[src/rtl/pwm_pkg.sv]
// Shared PWM link constants: duty resolution, widths and
// decoder FSM encoding used by both generator and decoder.
package pwm_pkg;

  localparam int DUTY_STEPS     = 10;
  localparam int DUTY_COUNT_MAX = DUTY_STEPS - 1;
  localparam int DUTY_W         = 4;

  typedef enum logic [1:0] {
    ST_IDLE    = 2'd0,
    ST_MEASURE = 2'd1,
    ST_STUCK   = 2'd2
  } dec_state_e;

endpackage

[src/rtl/duty_quantizer.sv]
// Two-stage H/P -> tenths pipeline: stage 1 forms the rounded
// numerator, stage 2 counts multiples of P that fit under it.
module duty_quantizer
  import pwm_pkg::*;
#(
  parameter int CNT_W = 8
) (
  input  logic              clk,
  input  logic              reset_n,
  input  logic              start,
  input  logic [CNT_W-1:0]  high_cnt,
  input  logic [CNT_W-1:0]  period_cnt,
  output logic [DUTY_W-1:0] duty,
  output logic [CNT_W-1:0]  period,
  output logic              valid
);

  localparam int NW = CNT_W + 4;

  logic [NW-1:0]     h_x;
  logic [NW-1:0]     n_next;
  logic [NW-1:0]     n_q;
  logic [CNT_W-1:0]  p_q;
  logic              v1_q;
  logic [NW-1:0]     acc;
  logic [DUTY_W-1:0] k_cnt;

  // H*10 as (H<<3)+(H<<1); P>>1 makes the count round to nearest
  assign h_x    = NW'(high_cnt);
  assign n_next = (h_x << 3) + (h_x << 1) + NW'(period_cnt >> 1);

  always_ff @(posedge clk or negedge reset_n) begin
    if (!reset_n) begin
      n_q  <= '0;
      p_q  <= '0;
      v1_q <= 1'b0;
    end else begin
      v1_q <= start;
      if (start) begin
        n_q <= n_next;
        p_q <= period_cnt;
      end
    end
  end

  always_comb begin
    acc   = '0;
    k_cnt = '0;
    for (int k = 0; k <= DUTY_COUNT_MAX; k++) begin
      acc = acc + NW'(p_q);
      if (acc <= n_q) k_cnt = k_cnt + DUTY_W'(1);
    end
  end

  always_ff @(posedge clk or negedge reset_n) begin
    if (!reset_n) begin
      duty   <= '0;
      period <= '0;
      valid  <= 1'b0;
    end else begin
      valid <= v1_q;
      if (v1_q) begin
        duty   <= k_cnt;
        period <= p_q;
      end
    end
  end

endmodule

[src/rtl/pwm_duty_decoder.sv]
// PWM receive end: synchronizes pwm_in, measures period/high time
// between rising edges and reports duty in tenths or a stuck level.
module pwm_duty_decoder
  import pwm_pkg::*;
#(
  parameter int CNT_W          = 8,
  parameter int TIMEOUT_CYCLES = 64,
  parameter int SYNC_STAGES    = 2
) (
  input  logic              clk,
  input  logic              reset_n,
  input  logic              pwm_in,
  output logic [DUTY_W-1:0] duty_out,
  output logic [CNT_W-1:0]  period_out,
  output logic              duty_valid_out,
  output logic              stuck_out
);

  localparam logic [CNT_W-1:0] CNT_MAX = '1;
  localparam logic [CNT_W-1:0] TMO     = CNT_W'(TIMEOUT_CYCLES);

  logic [SYNC_STAGES-1:0] sync_q;
  logic                   pwm_s;
  logic                   pwm_s_d;
  logic                   rise;
  logic                   fall;
  logic                   timeout;
  logic [CNT_W-1:0]       period_cnt;
  logic [CNT_W-1:0]       high_cnt;
  dec_state_e             state_q;
  dec_state_e             state_d;
  logic                   start;
  logic                   stuck_fire;
  logic                   clr_period;
  logic                   stuck_q;
  logic                   stuck_lvl_q;
  logic                   stuck_strobe_q;
  logic [DUTY_W-1:0]      q_duty;
  logic [CNT_W-1:0]       q_period;
  logic                   q_valid;

  assign pwm_s   = sync_q[SYNC_STAGES-1];
  assign rise    = pwm_s & ~pwm_s_d;
  assign fall    = ~pwm_s & pwm_s_d;
  assign timeout = (period_cnt == TMO);

  always_ff @(posedge clk or negedge reset_n) begin
    if (!reset_n) begin
      sync_q  <= '0;
      pwm_s_d <= 1'b0;
    end else begin
      sync_q  <= {sync_q[SYNC_STAGES-2:0], pwm_in};
      pwm_s_d <= pwm_s;
    end
  end

  always_ff @(posedge clk or negedge reset_n) begin
    if (!reset_n) begin
      period_cnt <= '0;
      high_cnt   <= '0;
    end else if (rise) begin
      period_cnt <= CNT_W'(1);
      high_cnt   <= CNT_W'(1);
    end else begin
      if (clr_period)
        period_cnt <= '0;
      else if (period_cnt != CNT_MAX)
        period_cnt <= period_cnt + CNT_W'(1);
      if (pwm_s && high_cnt != CNT_MAX)
        high_cnt <= high_cnt + CNT_W'(1);
    end
  end

  always_ff @(posedge clk or negedge reset_n) begin
    if (!reset_n) state_q <= ST_IDLE;
    else          state_q <= state_d;
  end

  // rise has priority over a coincident timeout
  always_comb begin
    state_d    = state_q;
    start      = 1'b0;
    stuck_fire = 1'b0;
    clr_period = 1'b0;
    unique case (state_q)
      ST_IDLE: begin
        if (rise) begin
          state_d = ST_MEASURE;
        end else if (timeout) begin
          stuck_fire = 1'b1;
          state_d    = ST_STUCK;
        end
      end
      ST_MEASURE: begin
        if (rise) begin
          start = 1'b1;
        end else if (timeout) begin
          stuck_fire = 1'b1;
          state_d    = ST_STUCK;
        end
      end
      ST_STUCK: begin
        if (rise) begin
          state_d = ST_MEASURE;
        end else if (fall) begin
          clr_period = 1'b1;
          state_d    = ST_IDLE;
        end
      end
      default: state_d = ST_IDLE;
    endcase
  end

  duty_quantizer #(
    .CNT_W(CNT_W)
  ) u_quant (
    .clk       (clk),
    .reset_n   (reset_n),
    .start     (start),
    .high_cnt  (high_cnt),
    .period_cnt(period_cnt),
    .duty      (q_duty),
    .period    (q_period),
    .valid     (q_valid)
  );

  always_ff @(posedge clk or negedge reset_n) begin
    if (!reset_n) begin
      stuck_q        <= 1'b0;
      stuck_lvl_q    <= 1'b0;
      stuck_strobe_q <= 1'b0;
    end else begin
      stuck_strobe_q <= stuck_fire;
      if (stuck_fire) begin
        stuck_q     <= 1'b1;
        stuck_lvl_q <= pwm_s;
      end else if (q_valid) begin
        stuck_q <= 1'b0;
      end
    end
  end

  // a fresh quantizer result overrides a held stuck report
  assign stuck_out      = stuck_q & ~q_valid;
  assign duty_out       = stuck_out ?
                          (stuck_lvl_q ? DUTY_W'(DUTY_STEPS) : '0) :
                          q_duty;
  assign period_out     = stuck_out ? '0 : q_period;
  assign duty_valid_out = q_valid | stuck_strobe_q;

endmodule

[config.mk]
export PLATFORM = asap7
export DESIGN_NAME = pwm_duty_decoder
export DESIGN_NICKNAME = d
export VERILOG_FILES = /design/src/rtl/pwm_pkg.sv /design/src/rtl/duty_quantizer.sv /design/src/rtl/pwm_duty_decoder.sv
export SDC_FILE = /design/constraint.sdc
export NUM_CORES = 1
export LEC_CHECK = 0
export ABC_AREA = 1
export BUFFER_PORTS_ARGS = -buffer_cell BUFx3_ASAP7_75t_R
export CORE_MARGIN = 1
export CORE_UTILIZATION = 40
export CORNER = BC
export CTS_CLUSTER_SIZE = 25
export DETAILED_ROUTE_END_ITERATION = 10
export PLACE_DENSITY = 0.59
export SYNTH_ARGS = -nofsm -noshare
export SYNTH_HDL_FRONTEND = slang
export SYNTH_SLANG_ARGS = --single-unit
[constraint.sdc]
# times in ps, capacitances in fF
create_clock -name clk -period 590 [get_ports clk]
set_clock_uncertainty 20 [all_clocks]
set_input_delay 59 -clock clk [delete_from_list [all_inputs] [get_ports clk]]
set_output_delay 59 -clock clk [all_outputs]
set_load 2 [all_outputs]
======== After elaboration in Yosys (flattened, before gate mapping) ========
Cells that the tools add are included.
cells by class
  add/sub/neg operators ................... 22
  magnitude comparators ................... 10
  equality and inequality tests ........... 7
  multiplexer cells ....................... 34
  bitwise logic cells ..................... 7
  reduce and logical (&&, ||, !) cells .... 7
operators with widths
  kind                                                              count
  12-bit <= comparator                                              9
  12-bit by 8-bit adder with 12-bit output                          8
  8-bit two-way mux                                                 6
  4-bit two-way mux                                                 11
  4-bit by 1-bit adder with 4-bit output (second input constant)    9
  8-bit by 1-bit adder with 8-bit output (second input constant)    2
  8-bit inequality test (second input constant)                     2
  11-bit by 9-bit adder with 12-bit output                          1
  12-bit by 7-bit adder with 12-bit output                          1
  8-bit by 12-bit <= comparator with 1-bit output                   1
  1-bit two-way mux                                                 11
  2-bit two-way mux                                                 5
  8-bit by 8-bit adder with 9-bit output                            1
  8-bit by 7-bit == test with 1-bit output (second input constant)  1
  2-bit case mux with 3 select lines                                1
  2-bit nonzero test                                                2
  1-bit bitwise AND                                                 3
  3-bit inequality test (second input constant)                     1
  1-bit NOT                                                         3
  3-bit nonzero test                                                1
  2-bit by 1-bit == test with 1-bit output (second input constant)  1
  2-bit == test (second input constant)                             1
  2-bit zero test                                                   1
  2-bit inequality test (second input constant)                     1
  other kinds (4)                                                   4
word-level totals
  bits in registers ....................... 58
  input port bits ......................... 3
  output and inout bits ................... 14
  word-level logic and storage cells ...... 101

======== Logic depth before layout (Yosys ltp) ========
Gate-level depths: netlist (run 1).
  depth after elaboration ................. 20
  gate-level depth with buffers ........... 21
  depth with buffers taken out ............ 19

======== Hierarchy ========
Synthesis (run 1) repeated with hierarchy kept, for this count alone.
unflattened totals
  cell total of the unflattened synthesis .. 775
  area, all modules ....................... 92.656 µm²
modules (own cells, without submodules)
  module            instances  cells an instance  area an instance (µm²)  sequential area each (µm²)
  duty_quantizer    1          609                70.669                  12.510
  pwm_duty_decoder  1          166                21.987                  9.098

======== Least setup slack after synthesis (run 1) ========
No wires, ideal clock.
  kind .................................... reg-to-reg
  start point ............................. reg u_quant.p_q[2]
  end point ............................... reg u_quant.duty[0]
  library setup time ...................... 15.0 ps
  data arrival time ....................... 376.7 ps
  path slack .............................. 178.3 ps
  stages on the path, launching flop included .. 19
  buffers on the path ..................... 2
  clock period less this slack ............ 411.7 ps
  cells stage by stage .................... DFFASRHQNx1 BUFx12f BUFx3 NAND2x1 OA211x2 FAx1 INVx1 FAx1 OA21x2 AND3x1 AND3x1 AOI21x1 NOR2x1 OAI21x1 AOI21x1 OAI21x1 NAND2x1 AOI21x1 OAI21x1
on the way
  longest elaborated chain between the ends .. 20
  elaborated cells on any way between the ends .. 38
  classes of those cells .................. add/sub: 18; order compare: 10; mux: 10
ends and longest elaborated chain
  item                                                                               RTL line              RTL
  from (decl)                                                                        duty_quantizer.sv:23  logic [CNT_W-1:0] p_q;
  from (signal assigned)                                                             duty_quantizer.sv:41  p_q <= period_cnt;
  branches (longest 19 deep; another with 12-bit by 8-bit adder with 12-bit output)  -
  4-bit two-way mux (*)                                                              duty_quantizer.sv:51  if (acc <= n_q) k_cnt = k_cnt + DUTY_W'(1);
  to (signal assigned)                                                               duty_quantizer.sv:63  duty <= k_cnt;
  to (decl)                                                                          duty_quantizer.sv:13  output logic [DUTY_W-1:0] duty,
Mark *: on every way between the ends.
A chain may end at the register's enable or synchronous reset.

======== Final worst setup path (run 1) ========
  start point ............................. reg u_quant.p_q[3]
  end point ............................... reg u_quant.duty[0]
The elaborated chain is that of the path after synthesis.

==> key figures, run 1 <==
Outcome
  – Status: complete, no violations

Timing
  – Final setup violation count: 0
  – Min cycle time layout: 456 ps
  – Post-route setup TNS: 0 ps
  – Fmax: 2190 MHz
  – Slew HR: 50.3%
  – Tightest Pin Transition: 159 ps
  – Max-slew violation count: 0
  – Final Hold Viols: 0
  – RSZ-0062 raised after global routing: false
  – Final worst path period share: 77.3%
  – Hold_ws: 7.02 ps
  – Post-route worst setup slack: 134 ps

Power and ir drop
  – Leak: 55.0 nW
  – Comb pwr share: 68.1%
  – Switching portion of total power: 48.2%
  – Sequential share of power: 19.8%
  – Clock power frac: 12.1%
  – Worst VDD drop: 2520 µV
  – Net Sw Power: 491 µW
  – Int Power: 528 µW
  – PwrDens: 10800 nW/µm²

Setup path
  – WP buf/inv: 2
  – CP Launch Type: flip-flop
  – Critical Path AT: 469 ps
  – Worst R2R Setup Slack: 134 ps
  – CP Cell Sequence: INVx2, AO21x1, AND2x2, OAI21x1, AO21x1, FAx1, AND3x1, INVx1, NAND2x1, XOR2x2, AND3x1, AND3x1, NAND2x1, OAI21x1, OAI21x1, NAND2x1, AOI21x1, OAI21x1
  – WP data required: 603 ps
  – CP max FO: 15
  – Crit-path max cell delay: 84 ps
  – Delay-heaviest family, CP: simple AND/OR/NAND/NOR gates
  – Most Frequent Cell on Critical Path: OAI21x1
  – Crit path kind: flip-flop to flip-flop
  – Crit end category: flip-flop
  – Crit-path slowest cell: DFFASRHQNx1

Run
  – Max Cap Viol: 0

CTS
  – Skew-Pair Late Insertion Delay: 46 ps
  – Setup bufs post-CTS: 0
  – Inserted Clock Buffers: 9
  – Clock transition at the registers of the reported paths: 15 ps
  – Clock root cell: BUFx4
  – CTS H-Tree Depth: 3
  – Clock sinks: 57
  – Max clock buf depth: 2
  – TritonCTS clock tree: built

Logic synthesis
  – Post-synthesis cell count: 723
  – FFs w/ async S/R, synth: 100%
  – Synthesized area: 88.3 µm²
  – Sequential share of the synthesized area: 24.5%
  – Main synth FF type: DFFASRHQNx1
  – Syn Area/Cell: 0.122 µm²
  – Synth warn: 1
  – Unique masters post-synth: 40
  – Seq cells post-synth: 57

Final layout
  – Filler cells: 1111
  – Layout cell share with drive strength beyond 1: 23.4%
  – Area Growth Syn to Fin: 6.65%
  – Core Util, Final: 43.7%
  – Multi-input logic area: 58.8 µm²
  – ANT cells: 0
  – Final Non-Filler Cells: 887
  – Register area: 21.6 µm²
  – # nets final: 795

Detailed routing
  – ANT nets after route: 0
  – Final wirelength: 1.83 mm
  – DR WL M3: 950 µm
  – Pre-Repair DR Iteration Count: 4
  – M2 wire length: 720 µm
  – DR DRC count: 0
  – Post-DR vias/cell: 7.07
  – Via count: 6268
  – WL M4: 129 µm
  – Iter 0 DRT Violations: 124
  – Routed len/inst: 2.06 µm

Global route
  – Total gr overflow: 0
  – GR Util All Layers: 7.89%
  – First-pass GRT wire length: 2.91 mm
  – M2 usage: 18.4%
  – Global-route M4 utilization: 1.51%
  – Vias in the first global route: 5793
  – Pin count of the biggest net entering global routing: 58
  – Grt peak-use layer: M2
  – M3 Usage GRT: 16.9%

Placement
  – PortBufs: 16
  – GP Congestion: 0.570
  – Placed cells: 869
  – DP Worst Slack: 140 ps
  – DPL Wire Length: 1.43 mm

Floorplanning
  – Core box area: 216 µm²
  – Area of the die: 284 µm²
  – Site Rows: 54
  – Die Span Y: 16.9 µm
  – I/O pin cnt: 17
  – Die W: 16.9 µm
  – Initial core utilization: 41.0%

Min path
  – Worst Hold Class: input pin to asynchronous set/reset pin
## cell usage in the layout, fill, tap and decap left out, drive strengths merged
cell	instances
AND3	39
AOI211	3
NOR2	85
OA211	5
TIEHI	57
XNOR2	17
INV	102
OAI21	37
OAI22	9
NAND2	64
OA22	2
NOR3	2
AND4	4
AO21	65
DFFASRHQN	57
NAND3	8
OR4	2
OR2	6
AOI21	33
MAJ	18
AO22	12
AOI22	12
XOR2	23
AND5	1
AND2	24
AO32	2
FA	18
AO221	4
BUF	34
OA21	32
AOI221	2
## Yosys cell counts, types with 5 or more instances
library cell	n	area [µm²]
XNOR2x2	17	2.73
XOR2x2	22	3.53
NAND3x1	8	1.28
NOR2x1	82	7.17
INVx2	7	0.408
AO21x1	65	5.69
DFFASRHQNx1	57	21.6
BUFx6f	5	0.729
OR2x2	6	0.525
FAx1	18	3.67
MAJx2	18	2.36
BUFx3	6	0.525
AOI21x1	33	3.85
OAI21x1	37	4.32
BUFx2	26	1.90
OA211x2	5	0.583
NAND2x1	58	5.07
AND2x2	24	2.10
AOI22x1	12	1.75
OAI22x1	9	1.31
NAND2x2	6	0.875
AO22x1	12	1.57
INVx1	89	3.89
OA21x2	32	3.27
AND3x1	39	3.41
## through the flow
step	area (µm²)	total power [mW]
after detailed placement	92.3	0.898
after global routing	94.2	1.06
after global placement	92.3	0.894
after CTS	94.2	1.02
final	94.2	1.02
after floorplan	90.8	0.835
## worst reg2reg max path, stage by stage, from the launching register on
cell and delay, ps:
DFFASRHQNx1 84, INVx2 56, AO21x1 20, AND2x2 18, OAI21x1 9, AO21x1 22, FAx1 26, AND3x1 32
INVx1 13, NAND2x1 18, XOR2x2 28, AND3x1 20, AND3x1 22, NAND2x1 10, OAI21x1 8, OAI21x1 8
NAND2x1 12, AOI21x1 8, OAI21x1 10
## state kept, by name, indices dropped and copies added, names as in the netlist
| register | cells |
|---|---|
| u_quant.n_q | 11 |
| high_cnt | 8 |
| period_cnt | 8 |
| u_quant.p_q | 8 |
| u_quant.period | 8 |
| u_quant.duty | 4 |
| state_q | 2 |
| sync_q | 2 |
| pwm_s_d | 1 |
| stuck_lvl_q | 1 |
| stuck_q | 1 |
| stuck_strobe_q | 1 |
| u_quant.v1_q | 1 |
| u_quant.valid | 1 |
## kinds of logic after synthesis
family | count (synthesis) | share of synthesized area (%)
flip-flops | 57 | 24.5
buffers and inverters | 136 | 8.96
AND/OR/NAND/NOR | 235 | 24.8
adder cells (fa/ha/maj) | 36 | 6.83
XOR/XNOR | 40 | 7.28
AO/OA/AOI/OAI | 218 | 27.6
other | 1 | 0.0495
## layout make-up
type,instances,share of cell area (%)
Multi-Input combinational cell,529,62.4
Sequential cell,57,22.9
Inverter,98,4.78
Tap cell,108,3.34
Tie cell,57,2.65
Timing Repair Buffer,22,2.01
Clock buffer,12,1.59
Clock inverter,4,0.310
## routing by layer
layer	share of wire, %	vias to the layer above
M2	39	3577
M3	52	265
M4	7.1	21
M6	0	0
M1	-	2403
M5	1.3	2
M7	0	-
## power groups by stage
stage | sequential (mW) | combinational, mW | clock (mW)
floorplan | 0.164 | 0.671 | 0
global placement | 0.205 | 0.689 | 0
detailed placement | 0.206 | 0.693 | 0
CTS | 0.203 | 0.694 | 0.125
global route | 0.205 | 0.724 | 0.129
finish | 0.202 | 0.694 | 0.123
## what timing repair did
action / 4_1_cts / 5_1_grt
endpoints found under the hold margin: 1 / 0
hold buffers: 2 / 0
resized for setup: 0 / 0
## path summary, 6_finish.rpt
path | from | depth (start not counted) | end
max in group asynchronous | reset_n | 1 | period_cnt[2]
worst min register to register | sync_q[0] | 1 | sync_q[1]
worst min-delay path | reset_n | 1 | u_quant.period[6]
worst max-delay path | u_quant.p_q[3] | 18 | u_quant.duty[0]
worst max register to register | u_quant.p_q[3] | 18 | u_quant.duty[0]
min in group clk | sync_q[0] | 1 | sync_q[1]
No activity file was read; power rests on OpenSTA's default activity.
==> inputs of run 2 (changes only) <==
--- a/config.mk
+++ b/config.mk
@@ -5,7 +5,7 @@
 export SDC_FILE = /design/constraint.sdc
 export NUM_CORES = 1
 export LEC_CHECK = 0
-export ABC_AREA = 1
+export ABC_AREA = 0
 export BUFFER_PORTS_ARGS = -buffer_cell BUFx3_ASAP7_75t_R
 export CORE_MARGIN = 1
 export CORE_UTILIZATION = 40
==> constraint.sdc (replaced) <==
# times in ps, capacitances in fF
create_clock -name clk -period 450 [get_ports clk]
set_clock_uncertainty 20 [all_clocks]
set_input_delay 45 -clock clk [delete_from_list [all_inputs] [get_ports clk]]
set_output_delay 45 -clock clk [all_outputs]
set_load 2 [all_outputs]
==> key figures, run 2 <==
Global route
  – Pin count of the biggest net entering global routing: 58 (unchanged)
  – Total gr overflow: 0 (unchanged)
  – First-pass GRT wire length: 2.95 mm (+1.3%)
  – Vias in the first global route: 5877 (+1.5%)
  – GR Util All Layers: 7.94% (+0.045 points)

Logic synthesis
  – FFs w/ async S/R, synth: 100% (unchanged)
  – Unique masters post-synth: 46 (+15%)
  – Seq cells post-synth: 57 (unchanged)
  – Syn Area/Cell: 0.127 µm² (+3.6%)
  – Main synth FF type: DFFASRHQNx1
  – Largest cells by area after synthesis: DFFASRHQNx1 (25%), OA21x2 (6.9%), XNOR2x2 (5.8%), NAND2x1 (5.6%), FAx1 (4.2%)
  – Post-synthesis cell count: 693 (-4.1%)
  – Synthesized area: 87.8 µm² (-0.66%)
  – Sequential share of the synthesized area: 24.6% (+0.16 points)
  – Synth warn: 1 (unchanged)
  – Most frequent cell after synthesis: INVx1
  – Biggest area consumer among synthesized cells: DFFASRHQNx1
  – List of most frequent post-synthesis cells: INVx1 (65), OA21x2 (59), DFFASRHQNx1 (57), NAND2x1 (56), BUFx2 (49)
  – Synth top area share: 24.6% (+0.16 points)

Timing
  – Post-route setup TNS: 0 ps (unchanged)
  – Min cycle time layout: 442 ps (-14.3 ps)
  – RSZ-0062 raised after global routing: true
  – Fmax: 2260 MHz (+3.2%)
  – Max-slew violation count: 0 (unchanged)
  – Slew HR: 50.2% (-0.078 points)
  – Final Hold Viols: 0 (unchanged)
  – Tightest Pin Transition: 159 ps (+0.249 ps)
  – Hold_ws: 1.56 ps (-5.46 ps)
  – Final setup violation count: 0 (unchanged)
  – Final worst path period share: 98.2% (+21 points)

Min path
  – Worst Hold Class: input pin to asynchronous set/reset pin

CTS
  – Inserted Clock Buffers: 9 (unchanged)
  – TritonCTS clock tree: built
  – CTS H-Tree Depth: 3 (unchanged)
  – Max clock buf depth: 2 (unchanged)
  – Clock transition at the registers of the reported paths: 16 ps (about the same)
  – Skew-Pair Late Insertion Delay: 46 ps (about the same)
  – Clock sinks: 57 (unchanged)
  – Clock root cell: BUFx4

Setup path
  – Critical Path AT: 454 ps (-16 ps)
  – Critical path origin: u_quant.p_q[2]
  – CP endpoint: u_quant.duty[0]
  – CP Launch Type: flip-flop
  – CP Cell Sequence: BUFx3, AND4x1, AO211x2, FAx1, INVx1, FAx1, INVx1, AO22x1, OR4x1, AO21x1, OA211x2, AO222x2, OA21x2, OAI21x1, AO221x1, AO221x2
  – CP Depth: 16 (-2)
  – FF-to-FF path depth: 16 (-2)
  – Crit path kind: flip-flop to flip-flop
  – Reg2reg end: u_quant.duty[0]
  – Delay-heaviest family, CP: compound AO/OA/AOI/OAI gates
  – Worst R2R Setup Slack: 8 ps (-126 ps)
  – CP max FO: 4 (-11)
  – Crit-path slowest cell: DFFASRHQNx1
  – Crit end category: flip-flop
  – Worst R2R Start: u_quant.p_q[2]
  – WP buf/inv: 3 (+1)
  – Crit-path max cell delay: 57 ps (-27 ps)
  – WP data required: 462 ps (-141 ps)

Floorplanning
  – Die W: 16.8 µm (-0.30%)
  – Initial core utilization: 40.8% (-0.12 points)
  – Area of the die: 283 µm² (-0.59%)
  – Site Rows: 54 (unchanged)
  – I/O pin cnt: 17 (unchanged)
  – Core box area: 215 µm² (-0.37%)
  – Die Span Y: 16.8 µm (-0.30%)

Detailed routing
  – Post-DR vias/cell: 7.55 (+6.8%)
  – Via count: 6640 (+5.9%)
  – Pre-Repair DR Iteration Count: 4 (unchanged)
  – ANT nets after route: 0 (unchanged)
  – WL M4: 115 µm (-11%)
  – DR WL M3: 978 µm (+2.9%)
  – M2 wire length: 733 µm (+1.8%)
  – Final wirelength: 1.85 mm (+1.1%)
  – Routed len/inst: 2.10 µm (+1.9%)
  – DR DRC count: 0 (unchanged)
  – Highest metal used: M5
  – Iter 0 DRT Violations: 141 (+14%)

Outcome
  – Status: complete, no violations

Power and ir drop
  – Worst VDD drop: 3970 µV (+57%)
  – Switching portion of total power: 42.8% (-5.4 points)
  – Comb pwr share: 72.7% (+4.6 points)
  – Sequential share of power: 16.8% (-3.0 points)
  – Clock power frac: 10.5% (-1.6 points)
  – PwrDens: 16700 nW/µm² (+54%)
  – Leak: 56.1 nW (+2.0%)
  – Int Power: 923 µW (+75%)
  – Net Sw Power: 691 µW (+41%)

Final layout
  – Most frequent cells in the layout: INVx1 (63), OA21x2 (59), BUFx3 (58), DFFASRHQNx1 (57), TIEHIx1 (57)
  – Layout cell share with drive strength beyond 1: 40.3% (+17 points)
  – Largest register FFs: 11 (unchanged)
  – ANT cells: 0 (unchanged)
  – Core Util, Final: 45.0% (+1.3 points)
  – Area Growth Syn to Fin: 10.2%
  – # nets final: 788 (-0.88%)
  – Post-layout instance area: 96.7 µm² (+2.6%)
  – Largest Register: u_quant.n_q
  – Most common cell after layout, fill and taps aside: INVx1

Placement
  – GP Congestion: 0.592 (+3.7%)
  – Placed Area: 93.3 µm² (+1.2%)
  – DPL Wire Length: 1.39 mm (-2.8%)
  – PortBufs: 16 (unchanged)

Run
  – Max Cap Viol: 0 (unchanged)
==> run 2: final cells by class <==
cell class / count / area (µm²)
Clock inverter: 3 / 0.248
Sequential cell: 57 / 21.6
Timing Repair Buffer: 67 / 6.09
Tie cell: 57 / 2.49
Tap cell: 108 / 3.15
Multi-Input combinational cell: 507 / 58.3
Inverter: 68 / 3.11
Clock buffer: 13 / 1.63
Fill cell: 1107 / 118
==> run 2: power groups by stage <==
stage	Sequential [mW]	Clock, mW	Combinational, mW
after floorplan	0.245	0	1.06
after global routing	0.275	0.180	1.22
after global placement	0.276	0	1.13
final	0.271	0.170	1.17
after detailed placement	0.277	0	1.14
after CTS	0.273	0.172	1.14
==> run 2: what timing repair did <==
item,4_1_cts,5_1_grt
hold endpoints to repair,7,0
hold buffers,4,0
gates resized for setup,0,5
setup endpoints to repair,0,1
setup buffers,0,12
==> run 2: per-stage QoR <==
step	cells	worst slack [ps]	power, mW
2_1_floorplan	749	0.188	1.31
3_3_place_gp	848	8.82	1.40
3_5_place_dp	848	4.65	1.41
4_1_cts	868	0.182	1.58
5_1_grt	880	-3.15	1.67
6_report	880	8.02	1.61
==> run 2: worst register-to-register path: stages, from the launching register on <==
cell and delay (ps):
DFFASRHQNx1 57, BUFx3 21, AND4x1 25, AO211x2 22, FAx1 19, INVx1 18
FAx1 38, INVx1 14, AO22x1 21, OR4x1 26, AO21x1 16, OA211x2 28
AO222x2 30, OA21x2 21, OAI21x1 10, AO221x1 24, AO221x2 20
==> run 2: logic make-up after synthesis <==
group                    share of synthesized area, %
other                                          0.0498
flip-flops                                       24.6
AND/OR/NAND/NOR                                  21.7
XOR/XNOR                                         7.49
AO/OA/AOI/OAI                                    29.3
adder cells (fa/ha/maj)                          7.92
buffers and inverters                            8.87
==> run 2: how the worst min path moves through the flow <==
stage                          from                end  slack, ps  cells after the start
after floorplan             reset_n        high_cnt[0]          8                      0
after global placement    sync_q[0]          sync_q[1]         11                      1
after detailed placement  sync_q[0]          sync_q[1]         12                      1
after CTS                    pwm_in          sync_q[0]          9                      4
after global routing        reset_n  u_quant.period[4]          5                      2
final                       reset_n    u_quant.duty[1]          2                      2
==> run 2: layer usage <==
metal,up-vias,track usage [%]
M4,13,1.22
M2,3886,19.0
M1,2474,-
M6,0,0
M3,267,16.8
M7,-,0
M5,0,1.27
==> inputs of run 3 (changes only) <==
--- a/config.mk
+++ b/config.mk
@@ -7,6 +7,7 @@
 export LEC_CHECK = 0
 export ABC_AREA = 0
 export BUFFER_PORTS_ARGS = -buffer_cell BUFx3_ASAP7_75t_R
+export CORE_ASPECT_RATIO = 0.9
 export CORE_MARGIN = 1
 export CORE_UTILIZATION = 40
 export CORNER = BC
==> key figures, run 3 (same netlist as run 2, synthesis figures left out) <==
Setup path
  – Critical Path AT: 453 ps (about the same)
  – FF-to-FF path depth: 16 (unchanged)
  – Worst R2R Setup Slack: 13 ps (+5 ps)
  – Worst R2R Start: u_quant.p_q[2]
  – CP max FO: 6 (+2)
  – Crit path kind: flip-flop to flip-flop
  – WP data required: 466 ps (+5 ps)
  – CP Launch Type: flip-flop
  – Crit end category: flip-flop
  – Reg2reg end: u_quant.duty[0]

Placement
  – PortBufs: 16 (unchanged)
  – DP Worst Slack: 9.01 ps (+4.36 ps)
  – Placed Area: 93.3 µm² (unchanged)
  – GP Congestion: 0.593 (+0.29%)
  – DPL Wire Length: 1.43 mm (+2.8%)
  – Placed cells: 844 (-0.47%)

Min path
  – Worst Hold Class: input pin to asynchronous set/reset pin

Floorplanning
  – Site Rows: 51 (-5.6%)
  – Area of the die: 283 µm² (about the same)
  – Die W: 17.6 µm (+4.8%)
  – Die Span Y: 16.1 µm (-4.5%)
  – Initial core utilization: 41.0% (+0.15 points)
  – Core box area: 214 µm² (-0.37%)
  – I/O pin cnt: 17 (unchanged)

Global route
  – Vias in the first global route: 5848 (-0.49%)
  – GR Util All Layers: 8.20% (+0.26 points)
  – First-pass GRT wire length: 3.04 mm (+2.9%)
  – Total gr overflow: 0 (unchanged)
  – Pin count of the biggest net entering global routing: 58 (unchanged)

Final layout
  – Area Growth Syn to Fin: 10.4%
  – Final Non-Filler Cells: 880 (unchanged)
  – Largest register FFs: 11 (unchanged)
  – Filler cells: 1090 (-1.5%)
  – Most frequent cells in the layout: INVx1 (64), BUFx3 (62), OA21x2 (59), DFFASRHQNx1 (57), TIEHIx1 (57)
  – ANT cells: 0 (unchanged)
  – Most common cell after layout, fill and taps aside: INVx1
  – Largest Register: u_quant.n_q
  – Core Util, Final: 45.3% (+0.28 points)
  – Layout cell share with drive strength beyond 1: 40.5% (+0.20 points)
  – Multi-input logic area: 58.3 µm² (about the same)
  – Post-layout instance area: 96.9 µm² (+0.26%)
  – # nets final: 794 (+0.76%)
  – Register area: 21.6 µm² (unchanged)

Timing
  – Min cycle time layout: 437 ps (-5.09 ps)
  – Slew HR: 59.5% (+9.3 points)
  – Tightest Pin Transition: 130 ps (-29.8 ps)
  – Final setup violation count: 0 (unchanged)
  – Final Hold Viols: 0 (unchanged)
  – Max-slew violation count: 0 (unchanged)
  – Post-route worst setup slack: 13.1 ps (+5.09 ps)
  – Hold_ws: 6.22 ps (+4.66 ps)
  – Post-route setup TNS: 0 ps (unchanged)
  – Final worst path period share: 97.1% (-1.1 points)
  – Fmax: 2290 MHz (+1.2%)

Detailed routing
  – Iter 0 DRT Violations: 203 (+44%)
  – WL M4: 172 µm (+50%)
  – Post-DR vias/cell: 7.64 (+1.2%)
  – Routed len/inst: 2.19 µm (+4.2%)
  – Pre-Repair DR Iteration Count: 6 (+2)
  – ANT nets after route: 0 (unchanged)
  – M2 wire length: 778 µm (+6.1%)
  – Via count: 6721 (+1.2%)
  – Final wirelength: 1.92 mm (+4.2%)
  – DR WL M3: 953 µm (-2.6%)
  – DR DRC count: 0 (unchanged)

CTS
  – Clock transition at the registers of the reported paths: 21 ps (+5 ps)
  – Post-CTS resize count: 0 (unchanged)
  – Inserted Clock Buffers: 9 (unchanged)
  – TritonCTS clock tree: built
  – CTS H-Tree Depth: 3 (unchanged)
  – Skew-Pair Late Insertion Delay: 49 ps (+3 ps)
  – Clock sinks: 57 (unchanged)
  – Clock root cell: BUFx4
  – Max clock buf depth: 2 (unchanged)

Power and ir drop
  – PnR Total Power: 1.60 mW (-0.76%)
  – Worst VDD drop: 3310 µV (-17%)
  – Leak: 56.2 nW (+0.10%)
  – PwrDens: 16500 nW/µm² (-1.0%)

Run
  – Max Cap Viol: 0 (unchanged)

Outcome
  – Status: complete, no violations
==> run 3: cell types whose count changed in the layout (fill, tap and decap cells not counted), sizes merged <==
cell,before,now
CKINVDC,0,1
INV,71,74
BUF,80,82
==> run 3: worst max path at each step <==
stage               cells past startpoint              end  slack, ps      startpoint
floorplan                              18  u_quant.duty[0]        0.2  u_quant.p_q[1]
global placement                       16  u_quant.duty[0]         13  u_quant.p_q[2]
detailed placement                     16  u_quant.duty[0]          9  u_quant.p_q[2]
CTS                                    16  u_quant.duty[0]          8  u_quant.p_q[2]
global route                           16  u_quant.duty[0]      -0.05  u_quant.p_q[2]
finish                                 16  u_quant.duty[0]         13  u_quant.p_q[2]
==> run 3: cell type report <==
class                   instances  area share (%)
clock buffers                   9           0.948
clock inverters                 7           0.963
inverters                      68            3.17
multi-input cells             507            60.2
flip-flops and latches         57            22.3
well taps                     102            3.07
tie cells                      57            2.57
repair buffers                 73            6.80
==> run 3: critical path: stages (launching register included) <==
cell         delay, ps
DFFASRHQNx1         54
BUFx6f              19
AND4x1              24
AO211x2             23
FAx1                20
INVx1               17
FAx1                38
INVx1               13
AO22x1              21
OR4x1               26
AO21x1              16
OA211x2             28
AO222x2             31
OA21x2              20
OAI21x1              9
AO221x1             24
AO221x2             21
==> run 3: what timing repair did <==
action | 4_1_cts | 5_1_grt
hold endpoints to repair | 15 | 0
endpoints found under the setup margin | 0 | 1
setup buffers | 0 | 14
hold buffers | 4 | 0
==> run 3: layer usage <==
layer,vias up,track usage (%),share of wire [%]
M7,-,0,0
M2,3848,20.9,40
M6,0,0,0
M3,364,16.0,50
M4,24,1.90,8.9
M5,0,1.18,0.99
M1,2485,-,-
==> run 3: power by group <==
group | switching, mW | internal, mW | total (mW)
Clock | 0.0966 | 0.0604 | 0.157
Sequential | 0.0640 | 0.204 | 0.268
Combinational | 0.553 | 0.623 | 1.18
